===== src/rtl/byte_assembler_pkg.sv =====
// Shared types and helpers for the byte-stream word assembler.
// Lane mapping and parameter sanity live here so every unit agrees.
package byte_assembler_pkg;

   typedef enum logic {
      LITTLE = 1'b0,
      BIG    = 1'b1
   } endian_e;

   typedef enum logic {
      EMPTY = 1'b0,
      FULL  = 1'b1
   } slot_state_e;

   function automatic int unsigned lane_index(
      input int unsigned k,
      input int unsigned word_bytes,
      input logic        big_endian
   );
      return big_endian ? (word_bytes - 1 - k) : k;
   endfunction

   function automatic logic params_ok(
      input int unsigned word_bytes,
      input int unsigned beat_bytes
   );
      logic beat_ok;
      beat_ok = (beat_bytes == 1) || (beat_bytes == 2) ||
                (beat_bytes == 4);
      return beat_ok && (word_bytes >= beat_bytes) &&
             ((word_bytes % beat_bytes) == 0);
   endfunction

endpackage


===== src/rtl/word_output_slot.sv =====
// Single-entry output register slice for assembled words.
// A new word may load in the same cycle the held one drains.
module word_output_slot
   import byte_assembler_pkg::*;
#(
   parameter int WW    = 96,
   parameter int CNT_W = 4
) (
   input  logic             CLK,
   input  logic             ARESET,
   input  logic             load,
   input  logic [WW-1:0]    load_data,
   input  logic [CNT_W-1:0] load_bytes,
   input  logic             load_partial,
   input  logic             out_ready,
   output logic             out_valid,
   output logic [WW-1:0]    out_data,
   output logic [CNT_W-1:0] out_bytes,
   output logic             out_partial
);

   localparam logic ST_EMPTY = EMPTY;
   localparam logic ST_FULL  = FULL;

   logic             state_q, state_d;
   logic [WW-1:0]    data_q, data_d;
   logic [CNT_W-1:0] bytes_q, bytes_d;
   logic             partial_q, partial_d;

   always_comb begin
      state_d   = state_q;
      data_d    = data_q;
      bytes_d   = bytes_q;
      partial_d = partial_q;
      if (load) begin
         state_d   = ST_FULL;
         data_d    = load_data;
         bytes_d   = load_bytes;
         partial_d = load_partial;
      end else if (state_q == ST_FULL && out_ready) begin
         state_d = ST_EMPTY;
      end
   end

   always_ff @(posedge CLK) begin
      if (!ARESET) begin
         state_q   <= ST_EMPTY;
         data_q    <= '0;
         bytes_q   <= '0;
         partial_q <= 1'b0;
      end else begin
         state_q   <= state_d;
         data_q    <= data_d;
         bytes_q   <= bytes_d;
         partial_q <= partial_d;
      end
   end

   assign out_valid   = (state_q == ST_FULL);
   assign out_data    = data_q;
   assign out_bytes   = bytes_q;
   assign out_partial = partial_q;

endmodule


===== src/rtl/byte_stream_word_assembler.sv =====
// Packs byte beats from the host load path into wide words,
// with partial-word flush on IN_LAST and a one-entry output slot.
module byte_stream_word_assembler
   import byte_assembler_pkg::*;
#(
   parameter int WORD_BYTES = 12,
   parameter int BEAT_BYTES = 1,
   parameter bit BIG_ENDIAN = 1'b0,
   parameter int CNT_W      = $clog2(WORD_BYTES + 1)
) (
   input  logic                    CLK,
   input  logic                    ARESET,
   input  logic                    CLEAR,
   input  logic                    IN_VALID,
   output logic                    IN_READY,
   input  logic [BEAT_BYTES*8-1:0] IN_DATA,
   input  logic                    IN_LAST,
   output logic                    OUT_VALID,
   input  logic                    OUT_READY,
   output logic [WORD_BYTES*8-1:0] OUT_DATA,
   output logic [CNT_W-1:0]        OUT_BYTES,
   output logic                    OUT_PARTIAL,
   output logic [CNT_W-1:0]        FILL_BYTES
);

   localparam int WW = WORD_BYTES * 8;
   localparam endian_e ORDER = BIG_ENDIAN ? BIG : LITTLE;

   generate
      if (!params_ok(WORD_BYTES, BEAT_BYTES)) begin : g_bad_params
         $error("unsupported WORD_BYTES/BEAT_BYTES");
      end
   endgenerate

   logic [WW-1:0]    asm_q, asm_d, merged;
   logic [CNT_W-1:0] fill_q, fill_d, next_fill;
   logic             accept, close, slot_valid;

   // Ready only looks at the slot, never at the word being built.
   assign IN_READY  = ARESET && !CLEAR && (!slot_valid || OUT_READY);
   assign accept    = IN_VALID && IN_READY;
   assign next_fill = fill_q + CNT_W'(BEAT_BYTES);
   assign close     = accept &&
                      (next_fill == CNT_W'(WORD_BYTES) || IN_LAST);

   always_comb begin
      merged = asm_q;
      for (int l = 0; l < WORD_BYTES; l++) begin
         for (int j = 0; j < BEAT_BYTES; j++) begin
            if (lane_index(32'(fill_q) + j, WORD_BYTES,
                           ORDER == BIG) == l) begin
               merged[l*8 +: 8] = IN_DATA[j*8 +: 8];
            end
         end
      end
   end

   always_comb begin
      asm_d  = asm_q;
      fill_d = fill_q;
      if (CLEAR || close) begin
         asm_d  = '0;
         fill_d = '0;
      end else if (accept) begin
         asm_d  = merged;
         fill_d = next_fill;
      end
   end

   always_ff @(posedge CLK) begin
      if (!ARESET) begin
         asm_q  <= '0;
         fill_q <= '0;
      end else begin
         asm_q  <= asm_d;
         fill_q <= fill_d;
      end
   end

   word_output_slot #(
      .WW    (WW),
      .CNT_W (CNT_W)
   ) u_slot (
      .CLK          (CLK),
      .ARESET       (ARESET),
      .load         (close),
      .load_data    (merged),
      .load_bytes   (next_fill),
      .load_partial (next_fill != CNT_W'(WORD_BYTES)),
      .out_ready    (OUT_READY),
      .out_valid    (slot_valid),
      .out_data     (OUT_DATA),
      .out_bytes    (OUT_BYTES),
      .out_partial  (OUT_PARTIAL)
   );

   assign OUT_VALID  = slot_valid;
   assign FILL_BYTES = fill_q;

endmodule


===== config.mk =====
export PLATFORM = ihp-sg13g2
export DESIGN_NAME = byte_stream_word_assembler
export DESIGN_NICKNAME = d
export VERILOG_FILES = /design/src/rtl/byte_assembler_pkg.sv /design/src/rtl/word_output_slot.sv /design/src/rtl/byte_stream_word_assembler.sv
export SDC_FILE = /design/constraint.sdc
export NUM_CORES = 1
export LEC_CHECK = 0
export BUFFER_PORTS_ARGS = -buffer_cell sg13g2_buf_2
export CAP_MARGIN = 20
export CELL_PAD_IN_SITES_DETAIL_PLACEMENT = 0
export CELL_PAD_IN_SITES_GLOBAL_PLACEMENT = 2
export CORE_MARGIN = 20
export CORE_UTILIZATION = 42
export DETAILED_ROUTE_END_ITERATION = 8
export PLACE_DENSITY_LB_ADDON = 0.1
export SYNTH_ARGS = -nofsm -noshare
export SYNTH_HDL_FRONTEND = slang
export SYNTH_SLANG_ARGS = --single-unit

===== constraint.sdc =====
create_clock -name CLK -period 1.6 [get_ports CLK]
set_clock_uncertainty 0.2 [all_clocks]
set_input_delay 0.16 -clock CLK [delete_from_list [all_inputs] [get_ports CLK]]
set_output_delay 0.16 -clock CLK [all_outputs]
set_load 0.005 [all_outputs]

* After elaboration in Yosys (flattened, before gate mapping)
Cells that the tools add are included.
** Storage, ports and cells
- Bits in registers :: 202
- Input bits :: 14
- Output and inout port bits :: 107
- Word-level logic and storage cells :: 48
** Operators by class
- $add $sub $neg :: 1
- Equal/unequal tests :: 13
- Multiplexer cells :: 14
- Bitwise operators :: 1
- Reductions and logical operators :: 13
** Operators by type and width (number)
- two-way mux 8 bit :: 12
- zero test 32 bit :: 1
- equality test 4 bit (second input constant) :: 5
- equality test 4 x 3 -> 1 bit (second input constant) :: 4
- equality test 4 x 2 -> 1 bit (second input constant) :: 2
- logical AND 1 bit :: 5
- adder 4 x 1 -> 4 bit (second input constant) :: 1
- equality test 4 x 1 -> 1 bit (second input constant) :: 1
- inequality test 4 bit (second input constant) :: 1
- logical OR 1 bit :: 3
- zero test 1 bit :: 2
- two-way mux 1 bit :: 2
- nonzero test 2 bit :: 1
- OR reduction 2 bit :: 1
- inverter 1 bit :: 1

* Longest topological paths before layout
Gate-level depths: netlist of run 1.
- Word-level depth :: 7
- Gate-level depth with buffers :: 10

* Hierarchy
Synthesis of run 1 repeated with hierarchy kept, for this count alone.
** Second synthesis, totals
- Cells, all modules :: 1105
- Area, all modules :: 19949.3 sq um
** By module, submodules not included
- byte_stream_word_assembler :: times used 1, cells each 662, area an instance 11202.1 sq um, sequential area each 4898.9 sq um
- word_output_slot :: times used 1, cells each 443, area an instance 8747.2 sq um, sequential area each 4996.9 sq um

* Worst setup path before layout of run 1
OpenSTA, ideal clock, no wires.
- Path type :: input to register
- Start :: input port ARESET
- End :: register u_slot.bytes_q[0], in the netlist u_slot.out_bytes[0]
- Arrival time :: 1.081 ns
- Path slack :: 0.202 ns
- Stages :: 10
- Path buffers :: 5
- Cell sequence :: buf_8 nand2b_2 buf_2 or3_1 buf_2 nor2_2 buf_8 buf_8 mux2_1 and2_1
** Between the ends
- Longest elaborated chain between the ends :: 4
** RTL lines
- start, declared :: line byte_stream_word_assembler.sv:12 : input logic ARESET,
- logical AND 1 bit (2 in a row) :: line byte_stream_word_assembler.sv:40 : assign IN_READY = ARESET && !CLEAR && (!slot_valid || OUT_READY);
- logical AND 1 bit :: line byte_stream_word_assembler.sv:41 : assign accept = IN_VALID && IN_READY;
- logical AND 1 bit :: line byte_stream_word_assembler.sv:43 : assign close = accept &&
- end signal, assigned :: line word_output_slot.sv:54 : bytes_q <= bytes_d;
- end, declared :: line word_output_slot.sv:27 : logic [CNT_W-1:0] bytes_q, bytes_d;
Parallel ways exist; a longest one is shown, timed or not.
A chain may end at the register's enable or synchronous reset.

* Worst setup path after layout of run 1
- Start :: register fill_q[1], in the netlist FILL_BYTES[1]
- End :: register u_slot.data_q[3], in the netlist u_slot.out_data[3]
** Between the ends
- Longest elaborated chain between the ends :: 4
** RTL lines
- start, declared :: line byte_stream_word_assembler.sv:36 : logic [CNT_W-1:0] fill_q, fill_d, next_fill;
- start signal, assigned :: line byte_stream_word_assembler.sv:76 : fill_q <= fill_d;
- adder 4 x 1 -> 4 bit :: line byte_stream_word_assembler.sv:42 : assign next_fill = fill_q + CNT_W'(BEAT_BYTES);
- equality test 4 bit :: line byte_stream_word_assembler.sv:44 : (next_fill == CNT_W'(WORD_BYTES) || IN_LAST);
- logical OR 1 bit :: line byte_stream_word_assembler.sv:44
- logical AND 1 bit :: line byte_stream_word_assembler.sv:43
- end signal, assigned :: line word_output_slot.sv:53 : data_q <= data_d;
- end, declared :: line word_output_slot.sv:26 : logic [WW-1:0] data_q, data_d;
Parallel ways exist; a longest one is shown, timed or not.

==> impl_metrics.csv, run 1 <==
group,metric,value,unit
drt,viasPerCell,5.416,
cells_and_area,fin_cells,1210,
synthesis,ys_warn_count,1,
synthesis,yosys.area.top_type,"dfrbpq_1",
power,combPwrFrac,2.9,%
clock_network,clkSinkCount,202,
cells_and_area,postLayoutCellArea,21870,um2
synthesis,ys_seq_elements,202,
drt,dr.pass1.iters,4,
synthesis,syn_inst,817,
floorplanning,num_rows,53,
power,powerDensity,526.6,nW/um2
clock_network,numCtsBuffers,31,
sta,fin_ws,0.1019,ns
power,p_clk_share,37.6,%
floorplanning,dieArea,59100,um2
drt,drt_iter0_drc,274,
clock_network,tritoncts,"done",
critical_path,rr_worst_depth,8,
floorplanning,io_pins,121,
sta,worst_slew_pin_slew,0.2529,ns
power,p_switching,0.001703,W
floorplanning,start_util,42.69,%
placement,port_buffers,120,
critical_path,critPathKind,"flop to flop",
synthesis,synthTopCellsByArea,"dfrbpq_1, mux2_1, and2_1, a22oi_1, nor2_1",
min_path,min_path_type,"primary input to flop",
floorplanning,core,40580,um2
power,switching_share,14.79,%
power,internal_power,0.009811,W
critical_path,rr_endpoint,"u_slot.out_data[3]",
cells_and_area,synthToLayoutAreaGrowth,26.24,%
outcome,violations,"negative hold slack",
drt,wire_per_inst,27.86,um
global_route,grt_max_degree,9,
synthesis,ys_seq_area_share,57.13,%
drt,drc,0,
floorplanning,nWellTaps,0,
critical_path,reg2reg_from,"FILL_BYTES[1]",
flow_run,cap_violations,0,
critical_path,end_kind,"flop",
floorplanning,die_w,243.1,um
min_path,min_delay_path_depth,3,
clock_network,cts-htree-levels,2,
drt,routed_wl,33710,um
critical_path,worstPathMaxFanout,8,
clock_network,cts.clk_slew.worst_paths,0.03,ns
sta,whs,-0.006707,ns
sta,setup_viol,0,
sta,fin_crit_sh,93.63,%
global_route,grt.overflow.total,0,
sta,fin_crit,1.498,ns
clock_network,cts_buffer_depth,3,
power,p_leak,1310,nW
cells_and_area,drive_gt1_share,17.60,%
sta,final-max-slew-violation-count,0,
sta,clock.fmax,667.5,MHz
clock_network,insertion_delay,0.30,ns
drt,ant_nets,0,
sta,drv_fanout,0,
placement,place_ws,0.003122,ns
sta,slew_headroom,89.91,%
sta,fin_setup_tns,0,ns
power,share_seq_of_total_power,59.5,%
drt,vias,6553,
global_route,grt_first_pass_wirelength,51290,um
min_path,hp-start,"ARESET",
synthesis,synth_cell_types,26,
min_path,min_to,"u_slot.out_data[37]",
synthesis,synth_top_area_share,57.13,%
clock_network,cts_root_buf,"buf_8",
global_route,grt_pass1_vias,7096,
critical_path,worstPathArrival,1.48,ns
global_route,antenna_found_initial,0,
critical_path,cp.required,1.59,ns
sta,hold_viol,4,
outcome,status,"finished with violations",
power,peakVddDrop,9.068,mV
placement,detailed_place_hpwl,25490,um
critical_path,r2r_setup_slack,0.10,ns
cells_and_area,diodes,0,
placement,placed_cell_area,20330,um2
sta,rsz0062_at_grt,"false",
floorplanning,die-height,243.1,um
synthesis,syn_area_per_cell,21.20,um2
synthesis,netlist_area,17320,um2
placement,gp_congestion,0.4816,
placement,dp.cells,1171,
global_route,grt.total_usage,7.561,%
clock_network,postCtsSetupBuffers,0,
cells_and_area,fin_nets,1223,
critical_path,cp-start-kind,"flop",
==> kinds of logic after synthesis <==
kind of cell | after synthesis | synth area share (%)
AOI/OAI and AO/OA | 99 | 6.098
xor gates and xnor gates | 3 | 0.2514
buffers and inverters | 86 | 4.766
DFF | 202 | 57.13
muxes | 196 | 20.53
other | 1 | 0.04190
and+or+nand+nor | 230 | 11.18
==> critical path, stage by stage, from the launching register on <==
cell and delay [ns]:
dfrbpq_1 0.18, nor2b_1 0.20, a21oi_1 0.14, nor2_2 0.10
buf_2 0.13, buf_8 0.11, buf_16 0.08, mux2_1 0.15
and2_1 0.08
==> synth_stat cells <==
master	number
a21oi_1	6
a22oi_1	89
and2_1	112
and3_2	1
buf_1	50
buf_2	16
buf_4	3
buf_8	10
dfrbpq_1	202
inv_1	7
mux2_1	196
nand2_1	4
nand2b_1	2
nand2b_2	1
nand3_1	4
nand4_1	1
nor2_1	94
nor2_2	2
nor2b_1	3
nor3_1	3
o21ai_1	4
or3_1	2
or4_1	1
tiehi	1
xnor2_1	2
xor2_1	1
==> metrics by stage <==
stage,utilization (%),power (W)
6_report,53.89,0.01152
5_1_grt,53.89,0.01180
4_1_cts,53.83,0.01158
3_5_place_dp,50.09,0.007238
3_3_place_gp,50.09,0.007239
2_1_floorplan,-,0.007112
==> what timing repair did <==
action / 4_1_cts / 5_1_grt
endpoints found under the hold margin: 8 / 0
hold buffers: 5 / 0
endpoints found under the setup margin: 0 / 54
resized for setup: 0 / 11
==> cell usage in the layout, fill, tap and decap left out, types with 2 or more instances in the layout <==
cell           synthesis  routed
buf_16                 0      31
nor2_1                94      94
nand3_1                4       4
nor3_1                 3       3
o21ai_1                4       4
inv_1                  7       7
nand2_1                4       4
nand2b_2               1       2
buf_1                 50      59
mux2_1               196     196
or3_1                  2       2
a21oi_1                6       6
and2_1               112     112
buf_8                 10      22
tiehi                  1     202
buf_2                 16     148
buf_4                  3       6
dlygate4sd3_1          0       5
a22oi_1               89      89
dfrbpq_1             202     202
nor2_2                 2       2
xnor2_1                2       2
nor2b_1                3       2
==> metal layers <==
| metal | vias to the layer above | wire length [um] | global-route usage, % |
|---|---|---|---|
| Metal1 | 3591 | - | - |
| Metal3 | 41 | 15120 | 12.13 |
| Metal4 | 2 | 176 | 0 |
| Metal2 | 2919 | 18410 | 18.81 |
| Metal5 | - | 2 | 0 |
==> sequential cells by signal (all words and copies together), names as in the netlist <==
signal,flops
FILL_BYTES,4
asm_q,96
u_slot.out_data,96
u_slot.out_bytes,4
u_slot.out_partial,1
u_slot.out_valid,1
==> how the worst max path moves through the flow <==
stage	depth (start not counted)	to	slack (ns)	start
3_5_place_dp	10	asm_q[7]	0.003	CLEAR
2_1_floorplan	10	u_slot.out_bytes[0]	0.20	ARESET
6_report	8	u_slot.out_data[3]	0.10	FILL_BYTES[1]
4_1_cts	11	asm_q[7]	0.03	IN_VALID
3_3_place_gp	10	asm_q[7]	0.05	CLEAR
5_1_grt	10	asm_q[27]	0.001	OUT_READY
==> power by group through the flow <==
stage | combinational [W] | clock [W] | sequential [W]
floorplan | 0.000201 | 0 | 0.00691
global placement | 0.000327 | 0 | 0.00691
detailed placement | 0.000326 | 0 | 0.00691
CTS | 0.000334 | 0.00439 | 0.00685
global route | 0.000378 | 0.00457 | 0.00685
finish | 0.000333 | 0.00433 | 0.00685
==> cell type report <==
type / count / area, um2
fillers: 2185 / 18710
flip-flops and latches: 202 / 9896
multi-input cells: 528 / 6604
repair buffers: 237 / 2431
tie cells: 202 / 1466
clock buffers: 34 / 1433
inverters: 7 / 38.10
Note: power is estimated with default switching activity, not from simulation.
==> inputs of run 2 (changes only) <==
--- a/config.mk
+++ b/config.mk
@@ -5,12 +5,13 @@
 export SDC_FILE = /design/constraint.sdc
 export NUM_CORES = 1
 export LEC_CHECK = 0
+export ABC_AREA = 1
 export BUFFER_PORTS_ARGS = -buffer_cell sg13g2_buf_2
 export CAP_MARGIN = 20
 export CELL_PAD_IN_SITES_DETAIL_PLACEMENT = 0
 export CELL_PAD_IN_SITES_GLOBAL_PLACEMENT = 2
 export CORE_MARGIN = 20
-export CORE_UTILIZATION = 42
+export CORE_UTILIZATION = 38
 export DETAILED_ROUTE_END_ITERATION = 8
 export PLACE_DENSITY_LB_ADDON = 0.1
 export SYNTH_ARGS = -nofsm -noshare
==> run 2 against run 1 <==
Net effect: the flow now finishes without violations; utilization shrank 6.2 points; fmax shrank 4.0%; critical path depth grew 5; synthesized area grew 15%; worst hold slack gained 0.046 ns; die area grew 22%; sequential power grew 2%; first-iteration DRC count grew 26%; clock power grew 1%; count of clock-buffer cells in the layout is the same; critical path type is now primary input to flop.
==> impl_metrics.csv, run 2 <==
group,metric,value,unit
critical_path,cp_slowest_stage_delay,0.35,ns
synthesis,syn_inst,1381,
synthesis,yosysMostFrequentCell,"nand2_1",
critical_path,path_buf_inv,8,
power,combPwrFrac,4.7,%
clock_network,cts_root_buf,"buf_8",
clock_network,clkSinkCount,202,
sta,final-max-slew-violation-count,0,
placement,placed_cell_area,22630,um2
floorplanning,core,50850,um2
critical_path,end_kind,"flop",
cells_and_area,postLayoutCellArea,24260,um2
min_path,min_path_type,"primary input to flop",
critical_path,cp_top_family,"buffers and inverters",
drt,routed_wl,42030,um
drt,drt_iter0_drc,345,
cells_and_area,final_cell_mix,"nand2_1, tiehi, dfrbpq_1",
global_route,grt.overflow.total,0,
flow_run,cap_violations,0,
power,share_seq_of_total_power,58.4,%
sta,slew_headroom,84.93,%
floorplanning,die_w,268.5,um
sta,hold_viol,0,
floorplanning,num_rows,59,
cells_and_area,drive_gt1_share,13.98,%
drt,drc,0,
clock_network,numCtsBuffers,31,
drt,ant_nets,0,
global_route,antenna_found_initial,0,
placement,port_buffers,120,
global_route,grt_max_degree,9,
floorplanning,dieArea,72080,um2
sta,worst_slew_pin_slew,0.3778,ns
critical_path,path_cells,"dlygate4sd3_1 > buf_2 > inv_2 > nor2_2 > nand3_1 > buf_4 > nor2_2 > buf_2 > buf_8 > buf_8 > buf_1 > nor2_1 > nor2_1",
synthesis,synth_cell_types,20,
synthesis,ys.flop_type,"dfrbpq_1",
sta,drv_fanout,0,
cells_and_area,fin_nets,1830,
synthesis,ys_warn_count,1,
drt,wire_per_inst,23.13,um
placement,gp_congestion,0.4914,
clock_network,cts.clk_slew.worst_paths,0.03,ns
synthesis,synthTopCellsByCount,"nand2_1, dfrbpq_1, nand3_1",
cells_and_area,synthToLayoutAreaGrowth,22.28,%
power,powerDensity,491.9,nW/um2
synthesis,netlist_area,19840,um2
synthesis,synthTopCellsByArea,"dfrbpq_1, nand2_1, nand3_1, nor2_1, a21oi_1",
critical_path,cp-start-kind,"primary input",
drt,vias,9221,
global_route,grt.total_usage,7.648,%
drt,dr.pass1.iters,4,
cells_and_area,diodes,0,
floorplanning,start_util,39.01,%
critical_path,worstPathArrival,1.54,ns
global_route,grt_first_pass_wirelength,65070,um
floorplanning,nWellTaps,0,
outcome,status,"finished, final reports clean",
global_route,grt_pass1_vias,9761,
cells_and_area,final_core_util,47.70,%
clock_network,insertion_delay,0.30,ns
critical_path,cp_slowest_cell,"dlygate4sd3_1",
power,p_leak,1772,nW
power,switching_share,16.09,%
drt,viasPerCell,5.075,
sta,fin_crit,1.561,ns
floorplanning,io_pins,121,
critical_path,cp.required,1.57,ns
synthesis,ys_seq_elements,202,
critical_path,critPathKind,"primary input to flop",
clock_network,cts-htree-levels,2,
sta,clock.fmax,640.6,MHz
clock_network,tritoncts,"done",
floorplanning,die-height,268.5,um
sta,setup_viol,0,
placement,detailed_place_hpwl,32030,um
sta,fin_crit_sh,97.57,%
critical_path,worstPathMaxFanout,8,
cells_and_area,final_common_cell,"nand2_1",
synthesis,syn_area_per_cell,14.36,um2
clock_network,cts_buffer_depth,3,
synthesis,synth_top_area_share,49.89,%
power,p_clk_share,36.8,%
synthesis,ys_seq_area_share,49.89,%
power,peakVddDrop,13.99,mV
synthesis,yosys.area.top_type,"dfrbpq_1",
power,internal_power,0.01001,W
power,p_switching,0.001920,W
[run 2: cell types whose count changed in the layout (fill, tap and decap cells not counted), sizes merged, moves of 89 or more]
cell   delta
a21oi    +94
a22oi    -89
and2    -112
mux2    -196
nand2   +467
nand3   +166
[run 2: layer usage]
metal / vias to the layer above / global-route usage (%) / wire (um)
Metal1: 5165 / - / -
Metal3: 88 / 12.65 / 18980
Metal4: 0 / 0.1963 / 799
Metal5: - / 0 / 0
Metal2: 3968 / 18.33 / 22250
[run 2: tightest hold or removal path: stages]
cell	delay [ns]
buf_2	0.07
nor2_2	0.08
inv_1	0.05
nand2_2	0.08
a21oi_1	0.07
[run 2: final cells by class]
type,instances,area (um2)
fillers,3080,26590
clock buffers,34,1433
multi-input cells,1013,8188
tie cells,202,1466
flip-flops and latches,202,9899
repair buffers,300,2907
inverters,66,362.9
[run 2: path summary, 6_finish.rpt]
check | cells after the start | slack [ns] | to | start
setup / recovery | 13 | 0.04 | u_slot.out_data[66] | ARESET
hold / removal | 5 | 0.04 | u_slot.out_partial | IN_LAST
setup reg to reg | 8 | 0.13 | u_slot.out_valid | FILL_BYTES[2]
hold reg to reg | 2 | 0.09 | u_slot.out_partial | u_slot.out_partial
[run 2: cells by family (layout without fill, tap and decap cells)]
group           Yosys count  in the layout  synth area share [%]
simple gates            911            911                 36.34
flops                   202            202                 49.89
buf+inv                 165            400                 8.854
compound gates          100            100                 4.738
xor+xnor                  2              2                0.1463
other cells               1            202               0.03659
[run 2: repair_timing]
| action | in CTS | in global routing |
|---|---|---|
| endpoints found under the setup margin | 0 | 153 |
| hold buffers | 4 | 0 |
| hold endpoints to repair | 3 | 0 |
| setup buffers | 0 | 6 |
| gates resized for setup | 0 | 19 |
[run 2: power by group through the flow]
stage | sequential, W | clock, W | combinational (W)
after floorplan | 0.00703 | 0 | 0.000353
after global placement | 0.00703 | 0 | 0.000559
after detailed placement | 0.00703 | 0 | 0.000559
after CTS | 0.00697 | 0.00447 | 0.000567
after global routing | 0.00698 | 0.00464 | 0.000649
final | 0.00697 | 0.00439 | 0.000565
[run 2: metrics by stage]
stage                     instances  power, W  setup TNS, ns  hold slack, ns  setup WS (ns)
final                          1817   0.01193              0         0.03926        0.03892
after global routing           1817   0.01227        -0.2905         0.02611       -0.03234
after CTS                      1811   0.01201              0        0.001218      0.0001389
after detailed placement       1773  0.007593              0         0.08051        0.01899
after global placement         1773  0.007592              0         0.07679        0.01735
after floorplan                1582  0.007384              0         0.06890         0.3183
==> inputs of run 3 (changes only) <==
--- a/config.mk
+++ b/config.mk
@@ -11,9 +11,10 @@
 export CELL_PAD_IN_SITES_DETAIL_PLACEMENT = 0
 export CELL_PAD_IN_SITES_GLOBAL_PLACEMENT = 2
 export CORE_MARGIN = 20
-export CORE_UTILIZATION = 38
+export CORE_UTILIZATION = 40
 export DETAILED_ROUTE_END_ITERATION = 8
 export PLACE_DENSITY_LB_ADDON = 0.1
 export SYNTH_ARGS = -nofsm -noshare
 export SYNTH_HDL_FRONTEND = slang
+export SYNTH_HIERARCHICAL = 1
 export SYNTH_SLANG_ARGS = --single-unit
==> run 3 against run 2 <==
Net effect: design area up 0.15%; cell count down 6.7%; worst setup slack better by 0.069 ns; non-clock buffer count up 10; flip-flop and latch count unchanged; global-route usage up 0.30 points; largest power group unchanged; die area down 3.0%.
==> impl_metrics.csv, run 3 <==
group,metric,value,unit
synthesis,synthTopCellsByCount,"nand2_1, nor2_1, dfrbpq_1",
drt,ant_nets,0,
floorplanning,core,49140,um2
synthesis,syn_inst,1251,
cells_and_area,drive_gt1_share,25.55,%
clock_network,clkSinkCount,202,
critical_path,r2r_setup_slack,0.12,ns
cells_and_area,diodes,0,
clock_network,cts_root_buf,"buf_8",
critical_path,worstPathMaxFanout,7,
global_route,grt.overflow.total,0,
clock_network,cts-htree-levels,2,
drt,wire_per_inst,24.95,um
sta,slew_headroom,84.97,%
global_route,top_usage_layer,"Metal2",
floorplanning,die_w,264.4,um
floorplanning,die-height,264.4,um
cells_and_area,synthToLayoutAreaGrowth,20.65,%
sta,worst_slew_pin_slew,0.3769,ns
critical_path,end_kind,"flop",
global_route,grt.total_usage,7.943,%
clock_network,insertion_delay,0.31,ns
synthesis,synth_top_area_share,49.15,%
critical_path,critPathKind,"primary input to flop",
synthesis,netlist_area,20130,um2
synthesis,ys_warn_count,4,
synthesis,synth_cell_types,25,
outcome,status,"finished, final reports clean",
sta,final-max-slew-violation-count,0,
global_route,metal2_usage,18.95,%
floorplanning,start_util,40.97,%
placement,port_buffers,120,
global_route,metal4_usage,0,%
critical_path,cp_slowest_cell,"dlygate4sd3_1",
synthesis,yosysMostFrequentCell,"nand2_1",
critical_path,cp_slowest_stage_delay,0.35,ns
drt,dr.pass1.iters,4,
clock_network,numCtsBuffers,31,
floorplanning,dieArea,69880,um2
sta,setup_viol,0,
global_route,antenna_found_initial,0,
clock_network,cts_buffer_depth,3,
drt,routed_wl,42290,um
sta,fin_crit,1.492,ns
power,p_leak,1662,nW
clock_network,postCtsSetupBuffers,0,
cells_and_area,fin_nets,1708,
global_route,grt_first_pass_wirelength,64780,um
placement,placed_cell_area,22790,um2
power,powerDensity,496.7,nW/um2
min_path,min_path_type,"primary input to flop",
critical_path,rr_worst_depth,8,
global_route,use_metal3,13.37,%
critical_path,crit_path_frequent_cell,"buf_1",
synthesis,ys_seq_area_share,49.15,%
floorplanning,num_rows,58,
critical_path,path_cells,"dlygate4sd3_1 > buf_2 > inv_1 > nand2_2 > nand2_2 > nor2b_2 > buf_1 > buf_1 > buf_1 > nand2_1 > a21oi_1",
cells_and_area,final_cell_mix,"nand2_1, nor2_1, tiehi",
global_route,grt_max_degree,9,
power,peakVddDrop,25.54,mV
synthesis,syn_area_per_cell,16.09,um2
placement,gp_congestion,0.4932,
flow_run,cap_violations,0,
placement,detailed_place_hpwl,32420,um
drt,drt_iter0_drc,295,
cells_and_area,postLayoutCellArea,24290,um2
synthesis,ys.flop_type,"dfrbpq_1",
synthesis,ys_seq_elements,202,
floorplanning,io_pins,121,
sta,rsz0062_at_grt,"false",
cells_and_area,final_common_cell,"nand2_1",
critical_path,cp-start-kind,"primary input",
clock_network,cts.clk_slew.worst_paths,0.03,ns
sta,drv_fanout,0,
sta,fin_crit_sh,93.26,%
sta,fin_setup_tns,0,ns
critical_path,cp.required,1.57,ns
min_path,min_delay_path_depth,4,
sta,hold_viol,0,
sta,clock.fmax,670.2,MHz
drt,vias,8867,
synthesis,synthTopCellsByArea,"dfrbpq_1, nand2_1, nor2_1, nor3_2, nor2_2",
floorplanning,nWellTaps,0,
synthesis,yosys.area.top_type,"dfrbpq_1",
global_route,grt_pass1_vias,9415,
critical_path,worstPathArrival,1.47,ns
drt,viasPerCell,5.231,
clock_network,tritoncts,"done",
drt,drc,0,
-- run 3: cell type report --
| type | instances | area, um2 |
|---|---|---|
| clock buffers | 34 | 1433 |
| multi-input cells | 925 | 8439 |
| repair buffers | 310 | 2914 |
| flip-flops and latches | 202 | 9898 |
| tie cells | 202 | 1466 |
| fillers | 2974 | 24850 |
| inverters | 22 | 143.3 |
-- run 3: path summary, 6_finish.rpt --
kind | startpoint | end
worst max-delay path | OUT_READY | FILL_BYTES[3]
worst min-delay path | ARESET | u_slot/out_bytes[0]
worst max register to register | FILL_BYTES[1] | asm_q[36]
worst min register to register | asm_q[5] | asm_q[5]
-- run 3: routing by layer --
metal   routed length [um]  share of wire (%)
Metal5                  45               0.11
Metal4                 279               0.66
Metal3               19620                 46
Metal2               22340                 53
-- run 3: stage by stage --
stage | cells | setup slack, ns | utilization, % | power, W | hold slack (ns)
detailed placement | 1659 | 0.03615 | 46.37 | 0.007724 | 0.09339
floorplan | 1451 | 0.06801 | - | 0.007515 | 0.07850
global placement | 1659 | 0.03716 | 46.37 | 0.007723 | 0.09011
global route | 1695 | 0.005889 | 49.43 | 0.01242 | 0.01623
finish | 1695 | 0.1079 | 49.43 | 0.01207 | 0.007166
CTS | 1695 | 0.02219 | 49.36 | 0.01214 | 0.008757
-- run 3: kinds of logic after synthesis --
family	share of synthesized area, %
buffers and inverters	8.903
AO/OA/AOI/OAI	4.551
AND/OR/NAND/NOR	37.18
other	0.07209
XOR/XNOR	0.1442
flip-flops	49.15
-- run 3: repair_timing --
action,CTS,global route
setup endpoints to repair,0,160
hold endpoints to repair,2,0
gates resized for setup,0,14
hold buffers,2,0
-- run 3: power breakdown --
group          switching [W]  internal [W]
Combinational       0.000410      0.000235
Sequential         0.0000354       0.00698
Clock                0.00155       0.00285
Total                0.00200        0.0101
-- run 3: worst max-delay path, delay by kind of cell --
family                 cells  cell delay [ns]
buffers and inverters      6             0.96
AND/OR/NAND/NOR            4             0.29
AO/OA/AOI/OAI              1             0.08
